The PDK used here is IHP SG13G2 with a modified .lib file: the timing, capacitance and power values were changed, while the .lef, .gds and wire RC files are unchanged. All results below are for the modified .lib, and differ from what the original PDK gives.

$ cat config.mk
export PLATFORM = ihp-sg13g2
export DESIGN_NAME = uart_rx_9x8
export DESIGN_NICKNAME = d
export VERILOG_FILES = /design/src/rtl/uart_rx_9x8_pkg.sv /design/src/rtl/uart_rx_9x8_sync.sv /design/src/rtl/uart_rx_9x8.sv
export SDC_FILE = /design/constraint.sdc
export NUM_CORES = 1
export LEC_CHECK = 0
export BUFFER_PORTS_ARGS = -buffer_cell sg13g2_buf_2
export CAP_MARGIN = 10
export CELL_PAD_IN_SITES_DETAIL_PLACEMENT = 0
export CELL_PAD_IN_SITES_GLOBAL_PLACEMENT = 2
export CORE_ASPECT_RATIO = 1.75
export CORE_MARGIN = 35
export CORE_UTILIZATION = 28
export CTS_CLUSTER_DIAMETER = 200
export CTS_CLUSTER_SIZE = 4
export DETAILED_ROUTE_END_ITERATION = 12
export LIB_FILES = /design/modified/sg13g2_stdcell_typ_1p20V_25C.lib
export PLACE_DENSITY_LB_ADDON = 0.1
export SLEW_MARGIN = 20
export SYNTH_ARGS = -nofsm -noshare
export SYNTH_HDL_FRONTEND = slang
export SYNTH_HIERARCHICAL = 1
export SYNTH_SLANG_ARGS = --single-unit
$ cat constraint.sdc
create_clock -name i_clk -period 3.9 [get_ports i_clk]
set_clock_uncertainty 0.1 [all_clocks]
set_input_delay 0.585 -clock i_clk [delete_from_list [all_inputs] [get_ports i_clk]]
set_output_delay 0.585 -clock i_clk [all_outputs]
set_load 0.05 [all_outputs]
$ cat src/rtl/uart_rx_9x8_pkg.sv
// Shared types and constants for the 8N1 UART receiver.
package uart_rx_9x8_pkg;

  localparam int C_NDATA = 8;

  typedef enum logic [2:0] {
    IDLE,
    START,
    DATA,
    STOP,
    WAIT_HIGH
  } state_t;

  // Width of the baud counter for a given bit period in clock cycles.
  function automatic int cnt_width(input int baud_clocks);
    return $clog2(baud_clocks);
  endfunction

endpackage

$ cat src/rtl/uart_rx_9x8_sync.sv
// Multi-stage synchroniser for an asynchronous input; resets to the idle-high level.
module uart_rx_9x8_sync #(
  parameter int G_SYNC_STAGES = 2
) (
  input  logic i_clk,
  input  logic i_rst,
  input  logic i_async,
  output logic o_sync
);

  logic [G_SYNC_STAGES-1:0] sync_q;

  // NOTE: clocked state always uses non-blocking (<=) so every stage samples the pre-edge value.
  always_ff @(posedge i_clk or negedge i_rst) begin
    if (!i_rst) begin
      sync_q <= '1;
    end else begin
      sync_q <= {sync_q[G_SYNC_STAGES-2:0], i_async};
    end
  end

  assign o_sync = sync_q[G_SYNC_STAGES-1];

endmodule

$ cat src/rtl/uart_rx_9x8.sv
// 8N1 UART receiver: mid-bit sampling, byte holding register with valid/read
// handshake, framing-error and overrun pulses.
module uart_rx_9x8
  import uart_rx_9x8_pkg::*;
#(
  parameter int G_BAUD_CLOCKS = 868,
  parameter int G_SYNC_STAGES = 2,
  parameter int G_NSTOP       = 1
) (
  input  logic       i_clk,
  input  logic       i_rst,
  input  logic       i_UART_Rx,
  input  logic       i_rd,
  output logic [7:0] o_data,
  output logic       o_valid,
  output logic       o_framing_err,
  output logic       o_overrun
);

  localparam int CW = cnt_width(G_BAUD_CLOCKS);
  localparam logic [CW-1:0] C_HALF = CW'(G_BAUD_CLOCKS / 2 - 1);
  localparam logic [CW-1:0] C_FULL = CW'(G_BAUD_CLOCKS - 1);

  logic          rx_s;
  state_t        state_q, state_d;
  logic [CW-1:0] cnt_q, cnt_d;
  logic [2:0]    bit_idx_q, bit_idx_d;
  logic [7:0]    shift_q, shift_d;
  logic          stop_cnt_q, stop_cnt_d;
  logic          deliver;
  logic          framing_err;

  uart_rx_9x8_sync #(
    .G_SYNC_STAGES(G_SYNC_STAGES)
  ) u_sync (
    .i_clk  (i_clk),
    .i_rst  (i_rst),
    .i_async(i_UART_Rx),
    .o_sync (rx_s)
  );

  always_ff @(posedge i_clk or negedge i_rst) begin
    if (!i_rst) begin
      state_q    <= IDLE;
      cnt_q      <= '0;
      bit_idx_q  <= '0;
      shift_q    <= '0;
      stop_cnt_q <= 1'b0;
    end else begin
      state_q    <= state_d;
      cnt_q      <= cnt_d;
      bit_idx_q  <= bit_idx_d;
      shift_q    <= shift_d;
      stop_cnt_q <= stop_cnt_d;
    end
  end

  // NOTE: every output of this block gets a default first, so no path can infer a latch.
  always_comb begin
    state_d     = state_q;
    cnt_d       = cnt_q;
    bit_idx_d   = bit_idx_q;
    shift_d     = shift_q;
    stop_cnt_d  = stop_cnt_q;
    deliver     = 1'b0;
    framing_err = 1'b0;

    unique case (state_q)
      IDLE: begin
        if (!rx_s) begin
          state_d = START;
          cnt_d   = C_HALF;
        end
      end
      START: begin
        if (cnt_q != '0) begin
          cnt_d = cnt_q - 1'b1;
        end else if (rx_s) begin
          state_d = IDLE;  // line went high again before mid-bit: a glitch
        end else begin
          state_d   = DATA;
          cnt_d     = C_FULL;
          bit_idx_d = '0;
        end
      end
      DATA: begin
        if (cnt_q != '0) begin
          cnt_d = cnt_q - 1'b1;
        end else begin
          shift_d   = {rx_s, shift_q[7:1]};
          cnt_d     = C_FULL;
          bit_idx_d = bit_idx_q + 3'd1;
          if (bit_idx_q == 3'(C_NDATA - 1)) begin
            state_d    = STOP;
            stop_cnt_d = 1'b0;
          end
        end
      end
      STOP: begin
        if (cnt_q != '0) begin
          cnt_d = cnt_q - 1'b1;
        end else if (!rx_s) begin
          framing_err = 1'b1;
          state_d     = WAIT_HIGH;
        end else if (stop_cnt_q == 1'(G_NSTOP - 1)) begin
          deliver = 1'b1;
          state_d = IDLE;
        end else begin
          stop_cnt_d = stop_cnt_q + 1'b1;
          cnt_d      = C_FULL;
        end
      end
      WAIT_HIGH: begin
        // A break holds the line low; wait it out so it reports only once.
        if (rx_s) state_d = IDLE;
      end
      default: state_d = IDLE;
    endcase
  end

  // Holding register: a delivery wins over a read issued in the same cycle.
  always_ff @(posedge i_clk or negedge i_rst) begin
    if (!i_rst) begin
      o_data        <= '0;
      o_valid       <= 1'b0;
      o_framing_err <= 1'b0;
      o_overrun     <= 1'b0;
    end else begin
      o_framing_err <= framing_err;
      o_overrun     <= deliver && o_valid && !i_rd;
      if (deliver) begin
        o_data  <= shift_q;
        o_valid <= 1'b1;
      end else if (i_rd) begin
        o_valid <= 1'b0;
      end
    end
  end

endmodule

$ cat ihp-sg13g2_excerpts/config.mk
# From ihp-sg13g2/config.mk (excerpt)
# A value set with ?= is a default, which the design's own settings replace.
export DONT_USE_CELLS += \
sg13g2_lgcp_1 \
sg13g2_sighold \
sg13g2_slgcp_1 \
sg13g2_dfrbp_2
export IO_PLACER_V ?= Metal2
export IO_PLACER_H ?= Metal3
export CORE_MARGIN ?= 17.5
export PLACE_DENSITY ?= 0.65
export MIN_ROUTING_LAYER    ?= Metal2
export MAX_ROUTING_LAYER    ?= Metal5
$ cat ihp-sg13g2_excerpts/tech.lef
# From ihp-sg13g2/lef/sg13g2_tech.lef (excerpt)
LAYER Metal2
  TYPE ROUTING ;
  DIRECTION VERTICAL ;
  PITCH 0.48 ;
  WIDTH 0.20 ;
END Metal2
LAYER Metal3
  TYPE ROUTING ;
  DIRECTION HORIZONTAL ;
  PITCH 0.42 ;
  WIDTH 0.20 ;
END Metal3
LAYER Metal4
  TYPE ROUTING ;
  DIRECTION VERTICAL ;
  PITCH 0.48 ;
  WIDTH 0.20 ;
END Metal4
LAYER Metal5
  TYPE ROUTING ;
  DIRECTION HORIZONTAL ;
  PITCH 0.42 ;
  WIDTH 0.20 ;
END Metal5
# From ihp-sg13g2/lef/sg13g2_stdcell.lef (excerpt)
SITE CoreSite
  CLASS CORE ;
  SIZE 0.48 BY 3.78 ;
END CoreSite
$ cat ihp-sg13g2_excerpts/setRC.tcl
# From ihp-sg13g2/setRC.tcl (excerpt)
# Resistance in kohm and capacitance in pF, per um of wire. Final timing uses extracted values instead.
set_layer_rc -layer Metal2 -resistance 2.53519E-03 -capacitance 1.69121E-04
set_layer_rc -layer Metal3 -resistance 1.54329E-03 -capacitance 1.82832E-04
set_layer_rc -layer Metal4 -resistance 6.31424E-04 -capacitance 1.66454E-04
set_layer_rc -layer Metal5 -resistance 6.84051E-04 -capacitance 8.57431E-05
set_wire_rc -signal -resistance 2.07259E-03 -capacitance 1.73072E-04
set_wire_rc -clock -resistance 2.48603E-03 -capacitance 1.44812E-04
$ cat ihp-sg13g2_excerpts/modified/cells.lib
/* Modified .lib (not the original IHP SG13G2 values) */
/* Excerpt of the modified library that the flow read. It holds, for a selection of cell families,
   the type with the most total area after synthesis (run 1). It also covers part of the worst setup
   path after layout (run 1). Some of that path's arcs have their delay table, with only the index
   points near the path's slews and loads. Where several tables fit an arc's edges, the slowest sets
   its delay; tables that set no delay on this path are left out. The other tables are samples, cut
   to their first index points. Everything else is left out. */
/* /design/modified/sg13g2_stdcell_typ_1p20V_25C.lib (modified) */
library (sg13g2_stdcell_typ_1p20V_25C) {
  delay_model : table_lookup;
  capacitive_load_unit (1,pf);
  leakage_power_unit : "1pW";
  time_unit : "1ns";
  voltage_unit : "1V";
  nom_voltage : 1.2;
  power_lut_template (POWER_7x7ds1) {
    variable_1 : input_transition_time;
    variable_2 : total_output_net_capacitance;
  }
  lu_table_template (TIMING_DELAY_7x7ds1) {
    variable_1 : input_net_transition;
    variable_2 : total_output_net_capacitance;
  }
  power_lut_template (passive_POWER_7x1ds1) {
    variable_1 : input_transition_time;
  }
  cell (sg13g2_a21o_1) {
    area : 12.7008;
    cell_leakage_power : 177.292;
    pin (X) {
      direction : "output";
      function : "((A1*A2)+B1)";
      timing () {
        related_pin : "A1";
        timing_sense : positive_unate;
        timing_type : combinational;
        cell_rise (TIMING_DELAY_7x7ds1) {
          index_1 ("0.0186, 0.0966, 0.174");
          index_2 ("0.001, 0.0234, 0.039");
          values ( \
            "0.0743072, 0.139343, 0.179835", \
            "0.107312, 0.172462, 0.212935", \
            "0.130702, 0.196886, 0.237389" \
          );
        }
      }
    }
    pin (A1) {
      direction : "input";
      capacitance : 0.00271758;
      rise_capacitance : 0.00270998;
      fall_capacitance : 0.00272519;
    }
    pin (A2) {
      direction : "input";
      capacitance : 0.00280734;
      rise_capacitance : 0.00285139;
      fall_capacitance : 0.00276328;
    }
    pin (B1) {
      direction : "input";
      capacitance : 0.00263163;
      rise_capacitance : 0.00269596;
      fall_capacitance : 0.00256731;
    }
  }
  cell (sg13g2_and2_1) {
    area : 9.072;
    cell_leakage_power : 82.566;
    pin (X) {
      direction : "output";
      function : "(A*B)";
      timing () {
        related_pin : "A";
        timing_sense : positive_unate;
        timing_type : combinational;
        cell_rise (TIMING_DELAY_7x7ds1) {
          index_1 ("0.0186, 0.0966, 0.174");
          index_2 ("0.001, 0.0234, 0.039");
          values ( \
            "0.0921535, 0.187764, 0.248511", \
            "0.136897, 0.233861, 0.294502", \
            "0.166259, 0.264371, 0.325327" \
          );
        }
      }
    }
    pin (A) {
      direction : "input";
      capacitance : 0.00226288;
      rise_capacitance : 0.00226449;
      fall_capacitance : 0.00226126;
    }
    pin (B) {
      direction : "input";
      capacitance : 0.00225715;
      rise_capacitance : 0.00230465;
      fall_capacitance : 0.00220964;
    }
  }
  cell (sg13g2_buf_1) {
    area : 7.2576;
    cell_leakage_power : 88.2536;
    pin (X) {
      direction : "output";
      function : "A";
      timing () {
        related_pin : "A";
        timing_sense : positive_unate;
        timing_type : combinational;
        cell_fall (TIMING_DELAY_7x7ds1) {
          index_1 ("0.174, 0.3294");
          index_2 ("0.0234, 0.039, 0.0648");
          values ( \
            "0.223946, 0.271975, 0.350878", \
            "0.266587, 0.314486, 0.393476" \
          );
        }
      }
    }
    pin (A) {
      direction : "input";
      capacitance : 0.00153911;
      rise_capacitance : 0.00155906;
      fall_capacitance : 0.00151915;
    }
  }
  cell (sg13g2_dfrbpq_1) {
    area : 48.9888;
    cell_leakage_power : 393.097;
    pin (Q) {
      direction : "output";
      function : "IQ";
      timing () {
        related_pin : "CLK";
        timing_sense : non_unate;
        timing_type : rising_edge;
        cell_fall (TIMING_DELAY_7x7ds1) {
          index_1 ("0.0186, 0.0966");
          index_2 ("0.001, 0.0234");
          values ( \
            "0.154285, 0.209118", \
            "0.191894, 0.246853" \
          );
        }
      }
    }
    pin (CLK) {
      direction : "input";
      capacitance : 0.00227114;
      rise_capacitance : 0.00243487;
      fall_capacitance : 0.00208012;
      internal_power () {
        rise_power (passive_POWER_7x1ds1) {
          index_1 ("0.0186, 0.0966, 0.174");
          values ( \
            "0.00784323, 0.00756895, 0.0075877" \
          );
        }
      }
    }
    pin (D) {
      direction : "input";
      capacitance : 0.00116409;
      rise_capacitance : 0.00115581;
      fall_capacitance : 0.00117237;
    }
    pin (RESET_B) {
      direction : "input";
      capacitance : 0.00417106;
      rise_capacitance : 0.0041792;
      fall_capacitance : 0.00416427;
    }
    ff (IQ,IQN) {
      clear : "RESET_B'";
      clocked_on : "CLK";
      next_state : "D";
    }
  }
  cell (sg13g2_inv_1) {
    area : 5.4432;
    cell_leakage_power : 46.6224;
    pin (Y) {
      direction : "output";
      function : "!(A)";
      timing () {
        related_pin : "A";
        timing_sense : negative_unate;
        timing_type : combinational;
        cell_rise (TIMING_DELAY_7x7ds1) {
          index_1 ("0.0186, 0.0966, 0.174");
          index_2 ("0.001, 0.0234, 0.039");
          values ( \
            "0.01748, 0.0721624, 0.108916", \
            "0.0338584, 0.108272, 0.146491", \
            "0.0420404, 0.136876, 0.179551" \
          );
        }
      }
    }
    pin (A) {
      direction : "input";
      capacitance : 0.00203589;
      rise_capacitance : 0.00207263;
      fall_capacitance : 0.00199915;
    }
  }
  cell (sg13g2_mux2_1) {
    area : 18.144;
    cell_leakage_power : 204.461;
    pin (X) {
      direction : "output";
      function : "(!S*A0)+(S*A1)";
      timing () {
        related_pin : "S";
        timing_sense : negative_unate;
        timing_type : combinational;
        when : "(A0 * !A1)";
        cell_rise (TIMING_DELAY_7x7ds1) {
          index_1 ("0.0966, 0.174, 0.3294");
          index_2 ("0.001, 0.0234, 0.039");
          values ( \
            "0.20692, 0.303311, 0.364049", \
            "0.235706, 0.332061, 0.39269", \
            "0.276566, 0.373009, 0.433724" \
          );
        }
      }
      internal_power () {
        related_pin : "S";
        rise_power (POWER_7x7ds1) {
          index_1 ("0.0186, 0.0966");
          index_2 ("0.001, 0.0234");
          values ( \
            "0.0058999, 0.00614729", \
            "0.00584053, 0.00607537" \
          );
        }
      }
    }
    pin (A0) {
      direction : "input";
      capacitance : 0.0020298;
      rise_capacitance : 0.0020608;
      fall_capacitance : 0.0019988;
    }
    pin (A1) {
      direction : "input";
      capacitance : 0.00210577;
      rise_capacitance : 0.00213664;
      fall_capacitance : 0.00207489;
    }
    pin (S) {
      direction : "input";
      capacitance : 0.00368673;
      rise_capacitance : 0.00372051;
      fall_capacitance : 0.00365294;
    }
  }
  cell (sg13g2_nand2_1) {
    area : 7.2576;
    cell_leakage_power : 54.4346;
    pin (Y) {
      direction : "output";
      function : "!(A*B)";
    }
    pin (A) {
      direction : "input";
      capacitance : 0.00216445;
      rise_capacitance : 0.00219573;
      fall_capacitance : 0.00213317;
    }
    pin (B) {
      direction : "input";
      capacitance : 0.00223359;
      rise_capacitance : 0.00232202;
      fall_capacitance : 0.00214515;
    }
  }
  cell (sg13g2_nand4_1) {
    area : 10.8864;
    pin (Y) {
      direction : "output";
      function : "!(A*B*C*D)";
      timing () {
        related_pin : "C";
        timing_sense : negative_unate;
        timing_type : combinational;
        cell_fall (TIMING_DELAY_7x7ds1) {
          index_1 ("0.174, 0.3294");
          index_2 ("0.001, 0.0234, 0.039");
          values ( \
            "0.0920722, 0.234878, 0.327591", \
            "0.111928, 0.269993, 0.365667" \
          );
        }
      }
    }
    pin (A) {
      direction : "input";
      capacitance : 0.00215327;
      rise_capacitance : 0.00217685;
      fall_capacitance : 0.00212969;
    }
    pin (B) {
      direction : "input";
      capacitance : 0.00225775;
      rise_capacitance : 0.00233023;
      fall_capacitance : 0.00218527;
    }
    pin (C) {
      direction : "input";
      capacitance : 0.0022718;
      rise_capacitance : 0.00235381;
      fall_capacitance : 0.00218979;
    }
    pin (D) {
      direction : "input";
      capacitance : 0.00224951;
      rise_capacitance : 0.00234095;
      fall_capacitance : 0.00215806;
    }
  }
  cell (sg13g2_nor2_1) {
    area : 7.2576;
    cell_leakage_power : 55.5587;
    pin (Y) {
      direction : "output";
      function : "!(A+B)";
    }
    pin (A) {
      direction : "input";
      capacitance : 0.00264539;
      rise_capacitance : 0.0026206;
      fall_capacitance : 0.00267019;
    }
    pin (B) {
      direction : "input";
      capacitance : 0.00253958;
      rise_capacitance : 0.00260371;
      fall_capacitance : 0.00247545;
    }
  }
  cell (sg13g2_nor4_2) {
    area : 21.7728;
    pin (Y) {
      direction : "output";
      function : "!(A+B+C+D)";
      timing () {
        related_pin : "C";
        timing_sense : negative_unate;
        timing_type : combinational;
        cell_rise (TIMING_DELAY_7x7ds1) {
          index_1 ("0.0186, 0.0966, 0.174");
          index_2 ("0.001, 0.0468");
          values ( \
            "0.0951492, 0.381166", \
            "0.119772, 0.408334", \
            "0.136323, 0.433594" \
          );
        }
      }
    }
    pin (A) {
      direction : "input";
      capacitance : 0.00501023;
      rise_capacitance : 0.00495234;
      fall_capacitance : 0.0050681;
    }
    pin (B) {
      direction : "input";
      capacitance : 0.00497393;
      rise_capacitance : 0.00495883;
      fall_capacitance : 0.00498902;
    }
    pin (C) {
      direction : "input";
      capacitance : 0.00493469;
      rise_capacitance : 0.00495913;
      fall_capacitance : 0.00491025;
    }
    pin (D) {
      direction : "input";
      capacitance : 0.00481455;
      rise_capacitance : 0.00497525;
      fall_capacitance : 0.00465386;
    }
  }
  cell (sg13g2_o21ai_1) {
    area : 9.072;
    cell_leakage_power : 72.1848;
    pin (Y) {
      direction : "output";
      function : "!((A1+A2)*B1)";
      timing () {
        related_pin : "A1";
        timing_sense : negative_unate;
        timing_type : combinational;
        cell_rise (TIMING_DELAY_7x7ds1) {
          index_1 ("0.0186, 0.0966, 0.174");
          index_2 ("0.001, 0.0234, 0.039");
          values ( \
            "0.0621626, 0.207973, 0.307815", \
            "0.0886739, 0.23811, 0.338215", \
            "0.105912, 0.263901, 0.364373" \
          );
        }
      }
      internal_power () {
        related_pin : "B1";
        rise_power (POWER_7x7ds1) {
          index_1 ("0.0186, 0.0966, 0.174");
          index_2 ("0.001, 0.0234");
          values ( \
            "0.00172614, 0.00224959", \
            "0.00156982, 0.00200902", \
            "0.00172095, 0.00186158" \
          );
        }
      }
    }
    pin (A1) {
      direction : "input";
      capacitance : 0.00316926;
      rise_capacitance : 0.00325633;
      fall_capacitance : 0.00308218;
    }
    pin (A2) {
      direction : "input";
      capacitance : 0.00314016;
      rise_capacitance : 0.00331589;
      fall_capacitance : 0.00296444;
    }
    pin (B1) {
      direction : "input";
      capacitance : 0.00301705;
      rise_capacitance : 0.00310164;
      fall_capacitance : 0.00293246;
    }
  }
  cell (sg13g2_or4_1) {
    area : 14.5152;
    cell_leakage_power : 83.153;
    pin (X) {
      direction : "output";
      function : "(A+B+C+D)";
      timing () {
        related_pin : "B";
        timing_sense : positive_unate;
        timing_type : combinational;
        cell_fall (TIMING_DELAY_7x7ds1) {
          index_1 ("0.0186, 0.0966");
          index_2 ("0.001, 0.0234, 0.039");
          values ( \
            "0.190391, 0.281671, 0.32497", \
            "0.218244, 0.309688, 0.353177" \
          );
        }
      }
    }
    pin (A) {
      direction : "input";
      capacitance : 0.00209616;
      rise_capacitance : 0.00210683;
      fall_capacitance : 0.00208549;
    }
    pin (B) {
      direction : "input";
      capacitance : 0.00202269;
      rise_capacitance : 0.00205112;
      fall_capacitance : 0.00199427;
    }
    pin (C) {
      direction : "input";
      capacitance : 0.00199616;
      rise_capacitance : 0.00203745;
      fall_capacitance : 0.00195487;
    }
    pin (D) {
      direction : "input";
      capacitance : 0.00192965;
      rise_capacitance : 0.00201412;
      fall_capacitance : 0.00184519;
    }
  }
}
(results with the modified .lib)
* Use of the excerpt's cells after synthesis (run 1)
** Cells by type
- dfrbpq_1 :: number 37, area of all instances 1812.6 um2
- mux2_1 :: number 16, area of all instances 290.3 um2
- o21ai_1 :: number 23, area of all instances 208.7 um2
- nor2_1 :: number 11, area of all instances 79.8 um2
- nand2_1 :: number 10, area of all instances 72.6 um2
- a21o_1 :: number 5, area of all instances 63.5 um2
- or4_1 :: number 4, area of all instances 58.1 um2
- buf_1 :: number 7, area of all instances 50.8 um2
- and2_1 :: number 5, area of all instances 45.4 um2
- nand4_1 :: number 4, area of all instances 43.5 um2
- nor4_2 :: number 1, area of all instances 21.8 um2
- inv_1 :: number 3, area of all instances 16.3 um2
- other types (11) :: number 33, area of all instances 321.1 um2
- total :: number 159, area of all instances 3084.5 um2

* Worst setup path after layout (run 1), arc by arc
With extracted wires. A load is pins plus wire; the timer also models wire resistance, so a delay can differ from the table's value at that load.
** Start of the path
- Path kind :: register to register
- Clock arrival at the launching flip-flop :: 0.3000 ns
** Arcs
- dfrbpq_1 :: timing arc CLK->Q, edge in and out rise->fall, wire delay to the input 0.0000 ns, slew at the input 0.0497 ns, load capacitance 0.0154 pF, cell delay 0.2046 ns, output arrival 0.5046 ns
- or4_1 :: timing arc B->X, edge in and out fall->fall, wire delay to the input 0.0002 ns, slew at the input 0.0554 ns, load capacitance 0.0348 pF, cell delay 0.3262 ns, output arrival 0.8310 ns
- nor4_2 :: timing arc C->Y, edge in and out fall->rise, wire delay to the input 0.0007 ns, slew at the input 0.1444 ns, load capacitance 0.0274 pF, cell delay 0.2994 ns, output arrival 1.1310 ns
- nand4_1 :: timing arc C->Y, edge in and out rise->fall, wire delay to the input 0.0004 ns, slew at the input 0.2949 ns, load capacitance 0.0269 pF, cell delay 0.2830 ns, output arrival 1.4144 ns
- buf_1 :: timing arc A->X, edge in and out fall->fall, wire delay to the input 0.0003 ns, slew at the input 0.2471 ns, load capacitance 0.0262 pF, cell delay 0.2524 ns, output arrival 1.6671 ns
- mux2_1 :: timing arc S->X, edge in and out fall->rise, wire delay to the input 0.0001 ns, slew at the input 0.1226 ns, load capacitance 0.0025 pF, cell delay 0.2230 ns, output arrival 1.8902 ns
** End of the path
- Arrival time :: 1.8903 ns
- Data required time :: 3.9844 ns
- Path slack :: 2.0941 ns

(results with the modified .lib)
==> metrics.cfg, run 1 <==
[route]
ant_nets=0
num_vias=1192
wl_per_cell_um=30.8
wl_metal3_mm=2.18
dr.pass1.iters=4
vias_per_cell=6.48
wl_metal4_um=36
initialDrtViolationCount=57
wl_mm=5.66
wl_metal2_mm=3.44
drc=0

[clock_network]
post_cts_resize_count=0
clockRootBuffer=buf_4
cts_made_buffers=9
path_clk_slew_ns=0.05
ctsHtreeMaxLevel=3
cts.sink_count=37
cts_hold_buf=0
cts_tree=built
clock_path_buffers=2
post-cts-setup-buffers=0
clk_latency_ns=0.31

[timing]
relSlewSlack_pct=87.6
period_minus_slack_ns=1.81
drv_fanout=0
maxClockFrequency_mhz=554
finalMaxSlewViolations=0
setup_slack_ns=2.09
fin_crit_sh_pct=46.3
rsz0062_at_grt=no
setup-tns-final_ns=0
finalHoldViolCount=0
setup_violations=0
worstMarginPinSlew_ns=0.311

[floorplan]
taps=0
row_count=35
dieHeight_um=209
start_util_pct=29.4
io_pins=15
die_area_um2=31200
die_w_um=149
core_um2=10500

[final_layout]
area_growth_pct=8.76
instances_no_fill=184
drive_above_1_share_pct=16.3
nets=187
antennaDiodeCount=0
fillers=702

[logic_synthesis]
ys_ff_latch=37
synth_xor_area_share_pct=0
syn_inst=159
synth_cell_type_count=23
synth_comb_area_leader=simple AND/OR/NAND/NOR gates
synthesis.nets=163
yosys.area.top_type_share_pct=58.8
yosys_warnings=4
synthTopCellsByArea=dfrbpq_1 59%, mux2_1 9.4%, o21ai_1 6.8%
ys_seq_area_share_pct=58.8
yosys.area.top_type=dfrbpq_1
synth_compound_area_share_pct=11.1
muxShareOfSynthArea_pct=9.41
syn_avg_cell_area_um2=19.4
syn_area_um2=3080
synthSimpleGateAreaFrac_pct=16.4

[global_route]
grt_max_degree=9
grt_pass1_wl_mm=8.53
overflow=0
grt_use_total_pct=2.60
antenna_found_initial=0
grt_pass1_vias=1228

[power]
p_leak_nw=493
power_uw=659
power.density_nw_per_um2=197
peakVddDrop_mv=1.89

[outcome]
status=finished, final reports clean

[run]
cap_violations=0

[critical_path]
cp-end-kind=flip-flop
critPathArrivalTime_ns=1.89
crit_type=reg -> reg
cp-start-kind=flip-flop
r2r-end=o_data[5]
cp.required_ns=3.98
ff2ff_path_depth=5
r2r-start=cnt_q[0]
r2r_slack_ns=2.09
cp_max_fo=8

[min_path]
holdPathEnd=u_sync/sync_q[1]
hold_path.startpoint=u_sync/sync_q[0]
hold_depth=0
min_path_type=reg -> reg

[place]
place_ws_ns=2.05
port_buffers=14
dp_hpwl_mm=4.43
place_inst=172
gp_congestion=0.483

[worst max-delay path, cell delays in order, from the launching register on]
cell and delay (ns):
dfrbpq_1 0.20, or4_1 0.33, nor4_2 0.30, nand4_1 0.28, buf_1 0.25, mux2_1 0.22
[metal layers]
metal   part of all wire (%)  vias to the layer above  GRT usage (%)
Metal5                     0                        -              0
Metal4                  0.64                        0              0
Metal3                    39                       12           3.69
Metal2                    61                      549           7.00
Metal1                     -                      631              -
[placed cells by master (no fill, tap or decap), types with 4 or more instances in the layout]
master	synthesis	final
nand2_1	10	10
buf_1	7	10
buf_2	1	14
a21o_1	5	5
and2_1	5	5
mux2_1	16	16
a21oi_1	6	6
o21ai_1	23	23
nor3_1	4	4
nor2_1	11	11
nand4_1	4	4
or4_1	4	4
or2_1	5	5
buf_4	3	12
nor2b_1	4	4
dfrbpq_1	37	37
[metrics by stage]
| stage | hold WS (ns) | instance area [µm²] | util, % |
|---|---|---|---|
| global placement | 0.0831 | 3180 | 30.4 |
| floorplan | 0.0827 | 3080 | - |
| global route | 0.108 | 3350 | 32.0 |
| CTS | 0.101 | 3350 | 32.0 |
| finish | 0.0987 | 3350 | 32.0 |
| detailed placement | 0.0848 | 3180 | 30.4 |
[cells by family (layout without fill, tap and decap cells)]
family | after synthesis | in the layout
AOI/OAI and AO/OA | 35 | 35
buffers and inverters | 16 | 41
DFF | 37 | 37
muxes | 16 | 16
and+or+nand+nor | 55 | 55
[how the worst max path moves through the flow]
stage / start / to / slack [ns] / depth (start not counted)
after floorplan: cnt_q[0] / cnt_q[0] / 2.52 / 7
after global placement: i_rst / o_valid / 2.10 / 4
after detailed placement: cnt_q[0] / o_data[5] / 2.05 / 5
after CTS: cnt_q[0] / o_data[5] / 2.04 / 5
after global routing: cnt_q[0] / o_data[6] / 1.92 / 5
final: cnt_q[0] / o_data[5] / 2.09 / 5
[state kept, by name, summed over array words and instances, names as in the netlist]
name	cells
o_overrun	1
o_framing_err	1
shift_q	8
o_data	8
cnt_q	10
o_valid	1
bit_idx_q	3
state_q	3
u_sync/sync_q	2
[synthesized netlist by cell type]
cell type  number
dfrbpq_1       37
o21ai_1        23
mux2_1         16
nor2_1         11
nand2_1        10
buf_1           7
a21oi_1         6
a21o_1          5
and2_1          5
or2_1           5
nand4_1         4
nor2b_1         4
nor3_1          4
or4_1           4
buf_4           3
inv_1           3
nand2b_1        3
nand3_1         3
inv_2           2
a21oi_2         1
and3_1          1
buf_2           1
nor4_2          1
[power breakdown]
part	switching [mW]	internal [mW]	total [mW]
sequential	0.0280	0.411	0.439
clock	0.0762	0.0579	0.135
combinational	0.0536	0.0319	0.0855
[final cells by class]
class | count | area, µm² | area share, %
clock buffers | 12 | 174 | 5.19
inverters | 5 | 30.8 | 0.919
multi-input cells | 106 | 1140 | 33.9
flip-flops and latches | 37 | 1810 | 54.0
repair buffers | 24 | 200 | 5.95
No activity file was read; power rests on OpenSTA's default activity.
==> inputs of run 2 (changes only) <==
- clock period: 3.9 -> 1.4 ns (I/O delays scaled with it)
(results with the modified .lib)
==> metrics.cfg, run 2 (synthesis results as in run 1) <==
[floorplan]
core_um2=10500
die_area_um2=31200
io_pins=15
die_w_um=149
row_count=35
dieHeight_um=209
taps=0
start_util_pct=29.4

[critical_path]
crit_slowest_cell=or4_1
cp_max_fo=5
crit_type=reg -> reg
critPathArrivalTime_ns=1.49
cp-end-kind=flip-flop
cp-start-kind=flip-flop
cp.required_ns=1.50
max_stage_delay_ns=0.25
path_cells=or4_1 -> nor4_2 -> buf_2 -> nand3_1 -> buf_1 -> a21o_1

[timing]
drv_fanout=0
fin_crit_sh_pct=99.5
finalMaxSlewViolations=0
relSlewSlack_pct=89.3
setup_slack_ns=0.00706
maxClockFrequency_mhz=718
period_minus_slack_ns=1.39
rsz0062_at_grt=yes
finalHoldViolCount=0
holdWs_ns=0.0960
setup_violations=0
worstMarginPinSlew_ns=0.268

[final_layout]
fillers=692
layout_commonest_cell=dfrbpq_1
multiInputGateArea_um2=1140
final_area_um2=3610
antennaDiodeCount=0
drive_above_1_share_pct=19.6
largest_reg_flops=10
nets=217
layout_common_cells=37 x dfrbpq_1, 27 x buf_1, 25 x buf_2, 23 x o21ai_1, 16 x mux2_1
reg_top3=cnt_q: 10 flops, o_data: 8 flops, shift_q: 8 flops
regArea_um2=1810
top_register=cnt_q
area_growth_pct=17.1

[place]
placed_cell_area_um2=3310
place_ws_ns=0.00251
gp_congestion=0.487
port_buffers=14
dp_hpwl_mm=4.21

[route]
dr.pass1.iters=4
wl_metal2_mm=3.18
wl_metal4_um=69
wl_mm=5.65
wl_metal3_mm=2.40
drc=0
vias_per_cell=5.88
initialDrtViolationCount=82
ant_nets=0
wl_per_cell_um=26.4
num_vias=1259

[power]
p_sw_share_pct=23.6
p_clk_share_pct=20.2
p_leak_nw=477
p_comb_share_pct=14.8
power_mw=1.85
power.density_nw_per_um2=513
intPower_mw=1.42
seqPwrFrac_pct=65.0
p_sw_uw=437
peakVddDrop_mv=2.54

[global_route]
antenna_found_initial=0
grt_max_degree=9
grt_pass1_vias=1324
grt_pass1_wl_mm=8.63
grt_use_total_pct=2.56
overflow=0

[clock_network]
clock_path_buffers=2
ctsHtreeMaxLevel=3
cts_made_buffers=9
clk_latency_ns=0.31
clockRootBuffer=buf_4
cts.sink_count=37
cts_tree=built
path_clk_slew_ns=0.06

[run]
cap_violations=0

[min_path]
min_path_type=in -> async

[outcome]
status=finished, final reports clean

-- run 2: power by group through the flow --
stage          logic (mW)  clock network [mW]  registers [mW]
6_report            0.274               0.375            1.21
3_5_place_dp        0.259                   0            1.22
2_1_floorplan       0.188                   0            1.20
4_1_cts             0.265               0.395            1.20
3_3_place_gp        0.261                   0            1.22
5_1_grt             0.327               0.442            1.21
-- run 2: what timing repair did --
action | 4_1_cts | 5_1_grt
setup endpoints to repair | 5 | 24
pin swaps | 0 | 8
hold endpoints to repair | 3 | 0
gates resized for setup | 1 | 5
hold buffers | 2 | 0
setup buffers | 0 | 11
-- run 2: cell type report --
class                   instances  area share (%)
flip-flops and latches         37            50.2
multi-input cells             106            31.5
repair buffers                 54            12.6
clock buffers                  12            4.82
inverters                       5           0.854
-- run 2: final timing paths --
check | slack [ns] | startpoint | cells after the start | endpoint
hold reg to reg | 0.1 | u_sync/sync_q[0] | 0 | u_sync/sync_q[1]
max in group asynchronous | 0.67 | i_rst | 3 | o_overrun
setup / recovery | 0.007 | cnt_q[6] | 6 | bit_idx_q[0]
hold / removal | 0.1 | i_rst | 1 | cnt_q[0]
setup reg to reg | 0.007 | cnt_q[6] | 6 | bit_idx_q[0]
min in group i_clk | 0.10 | u_sync/sync_q[0] | 0 | u_sync/sync_q[1]
-- run 2: metrics by stage --
stage          std cells  util (%)  setup TNS, ns
6_report             214      34.5              0
5_1_grt              214      34.5         -0.809
4_1_cts              203      33.6        -0.0203
3_5_place_dp         189      31.6              0
3_3_place_gp         189      31.6        -0.0172
2_1_floorplan        159         -              0
-- run 2: worst max-delay path, delay by kind of cell (launching register included) --
family / cells / cell delay (ns)
flops: 1 / 0.19
compound gates: 1 / 0.10
simple gates: 3 / 0.57
buf+inv: 2 / 0.32
-- run 2: layer usage --
layer	GRT usage, %	share of wire (%)
Metal5	0	0
Metal4	0	1.2
Metal3	3.99	43
Metal2	6.47	56
==> inputs of run 3 (changes only) <==
- ABC_AREA: unset -> 1
(results with the modified .lib)
==> metrics.cfg, run 3 <==
[outcome]
status=finished, final reports clean

[final_layout]
layout_commonest_cell=nand2_1
final_area_um2=3810
top_register=cnt_q
reg_top3=cnt_q: 10 flops, o_data: 8 flops, shift_q: 8 flops
nets=266
largest_reg_flops=10
antennaDiodeCount=0
regArea_um2=1820
drive_above_1_share_pct=15.6
multiInputGateArea_um2=1140
area_growth_pct=16.4
layout_common_cells=79 x nand2_1, 35 x dfrbpq_1, 33 x inv_1, 24 x o21ai_1, 20 x buf_1
fillers=776

[timing]
finalMaxSlewViolations=0
maxClockFrequency_mhz=758
worstMarginPinSlew_ns=0.278
finalHoldViolCount=0
rsz0062_at_grt=yes
drv_fanout=0
fin_crit_sh_pct=94.3
setup_violations=0
relSlewSlack_pct=88.9
period_minus_slack_ns=1.32

[logic_synthesis]
synthesis.nets=219
ys_ff_latch=37
synth_cell_type_count=16
synth_xor_area_share_pct=1.33
yosys-top-cells-count=80 x nand2_1, 37 x dfrbpq_1, 33 x inv_1
synth_comb_area_leader=simple AND/OR/NAND/NOR gates
synthSimpleGateAreaFrac_pct=25.3
muxShareOfSynthArea_pct=0
ys.flop_type=dfrbpq_1
syn_inst=215
synthTopCellsByArea=dfrbpq_1 55%, nand2_1 18%, o21ai_1 6.7%
synth_compound_area_share_pct=7.98
syn_area_um2=3270
ys_seq_area_share_pct=55.4
syn_avg_cell_area_um2=15.2
yosys.area.top_type_share_pct=55.4
yosys_warnings=4
synth_most_common_cell=nand2_1
yosys.area.top_type=dfrbpq_1

[route]
initialDrtViolationCount=68
vias_per_cell=5.30
wl_mm=5.92
drc=0
num_vias=1395
dr.pass1.iters=4
ant_nets=0
wl_per_cell_um=22.5

[global_route]
grt_use_total_pct=2.70
antenna_found_initial=0
overflow=0
grt_max_degree=9
grt_pass1_vias=1489
grt_pass1_wl_mm=9.60

[place]
port_buffers=14
dp_hpwl_mm=4.63
placed_cell_area_um2=3390
gp_congestion=0.478

[floorplan]
core_um2=11400
taps=0
row_count=37
io_pins=15
start_util_pct=28.7
dieHeight_um=213
die_w_um=152
die_area_um2=32300

[power]
peakVddDrop_mv=5.20
p_sw_share_pct=29.7
power_mw=2.27
intPower_mw=1.60
seqPwrFrac_pct=54.7
power.density_nw_per_um2=597
p_clk_share_pct=23.1
p_sw_uw=674
p_comb_share_pct=22.2
p_leak_nw=523

[critical_path]
cp_max_fo=8
crit_type=reg -> reg
cp.required_ns=1.39
critPathArrivalTime_ns=1.31
cp-start-kind=flip-flop
cp-end-kind=flip-flop

[clock_network]
cts.sink_count=37
cts_made_buffers=9
clk_latency_ns=0.22
ctsHtreeMaxLevel=3
path_clk_slew_ns=0.04
cts_tree=built
clockRootBuffer=buf_8
clock_path_buffers=2

[min_path]
min_path_type=in -> reg

[run]
cap_violations=0

==> run 3: through the flow <==
stage	TNS (ns)	setup slack (ns)	cells	utilization, %	hold slack [ns]
finish	0	0.0801	263	33.4	0.0405
global route	-0.293	-0.0406	263	33.4	0.0189
CTS	0	0.00408	253	32.1	0.0260
detailed placement	0	0.0151	240	29.7	0.0880
global placement	0	0.0506	240	29.7	0.0850
floorplan	0	0.234	215	-	0.0827
==> run 3: final cells by class <==
cell class | count | area share [%]
Sequential cell | 37 | 47.7
Inverter | 37 | 5.48
Multi-Input combinational cell | 137 | 29.8
Timing Repair Buffer | 40 | 10.3
Clock buffer | 12 | 6.72
==> run 3: path summary, 6_finish.rpt <==
path / slack [ns] / startpoint / end / cells past startpoint
setup / recovery: 0.08 / cnt_q[1] / shift_q[7] / 8
hold / removal: 0.04 / i_rd / o_overrun / 2
setup reg to reg: 0.08 / cnt_q[1] / shift_q[7] / 8
hold reg to reg: 0.10 / u_sync/sync_q[0] / u_sync/sync_q[1] / 0
max in group asynchronous: 0.57 / i_rst / u_sync/sync_q[0] / 3
min in group asynchronous: 0.18 / i_rst / shift_q[0] / 1
==> run 3: critical path, stage by stage, from the launching register on <==
cell and delay [ns]:
dfrbpq_2 0.19, nor2_2 0.06, nand4_1 0.13, nor2_2 0.09, nand4_1 0.12, inv_2 0.05
nand3_1 0.17, buf_8 0.19, o21ai_1 0.08
==> run 3: metal layers <==
| layer | routed length (µm) | vias up | track usage, % |
|---|---|---|---|
| Metal1 | - | 791 | - |
| Metal2 | 3660 | 593 | 7.45 |
| Metal3 | 2220 | 11 | 3.80 |
| Metal4 | 44 | 0 | 0 |
| Metal5 | 0 | - | 0 |
==> run 3: cells by family after synthesis <==
group,after synthesis
and+or+nand+nor,106
buffers and inverters,41
DFF,37
AOI/OAI and AO/OA,28
xor gates and xnor gates,3
==> run 3: power groups by stage <==
stage               registers [mW]  clock network [mW]  logic (mW)
finish                        1.24               0.525       0.504
global route                  1.26               0.585       0.621
CTS                           1.24               0.548       0.503
detailed placement            1.25                   0       0.501
global placement              1.25                   0       0.483
floorplan                     1.22                   0       0.322
==> run 3: timing repair <==
item                                   4_1_cts  5_1_grt
gates resized for setup                      0       12
setup buffers                                0       10
setup endpoints to repair                    0       24
endpoints found under the hold margin        1        0
hold buffers                                 1        0
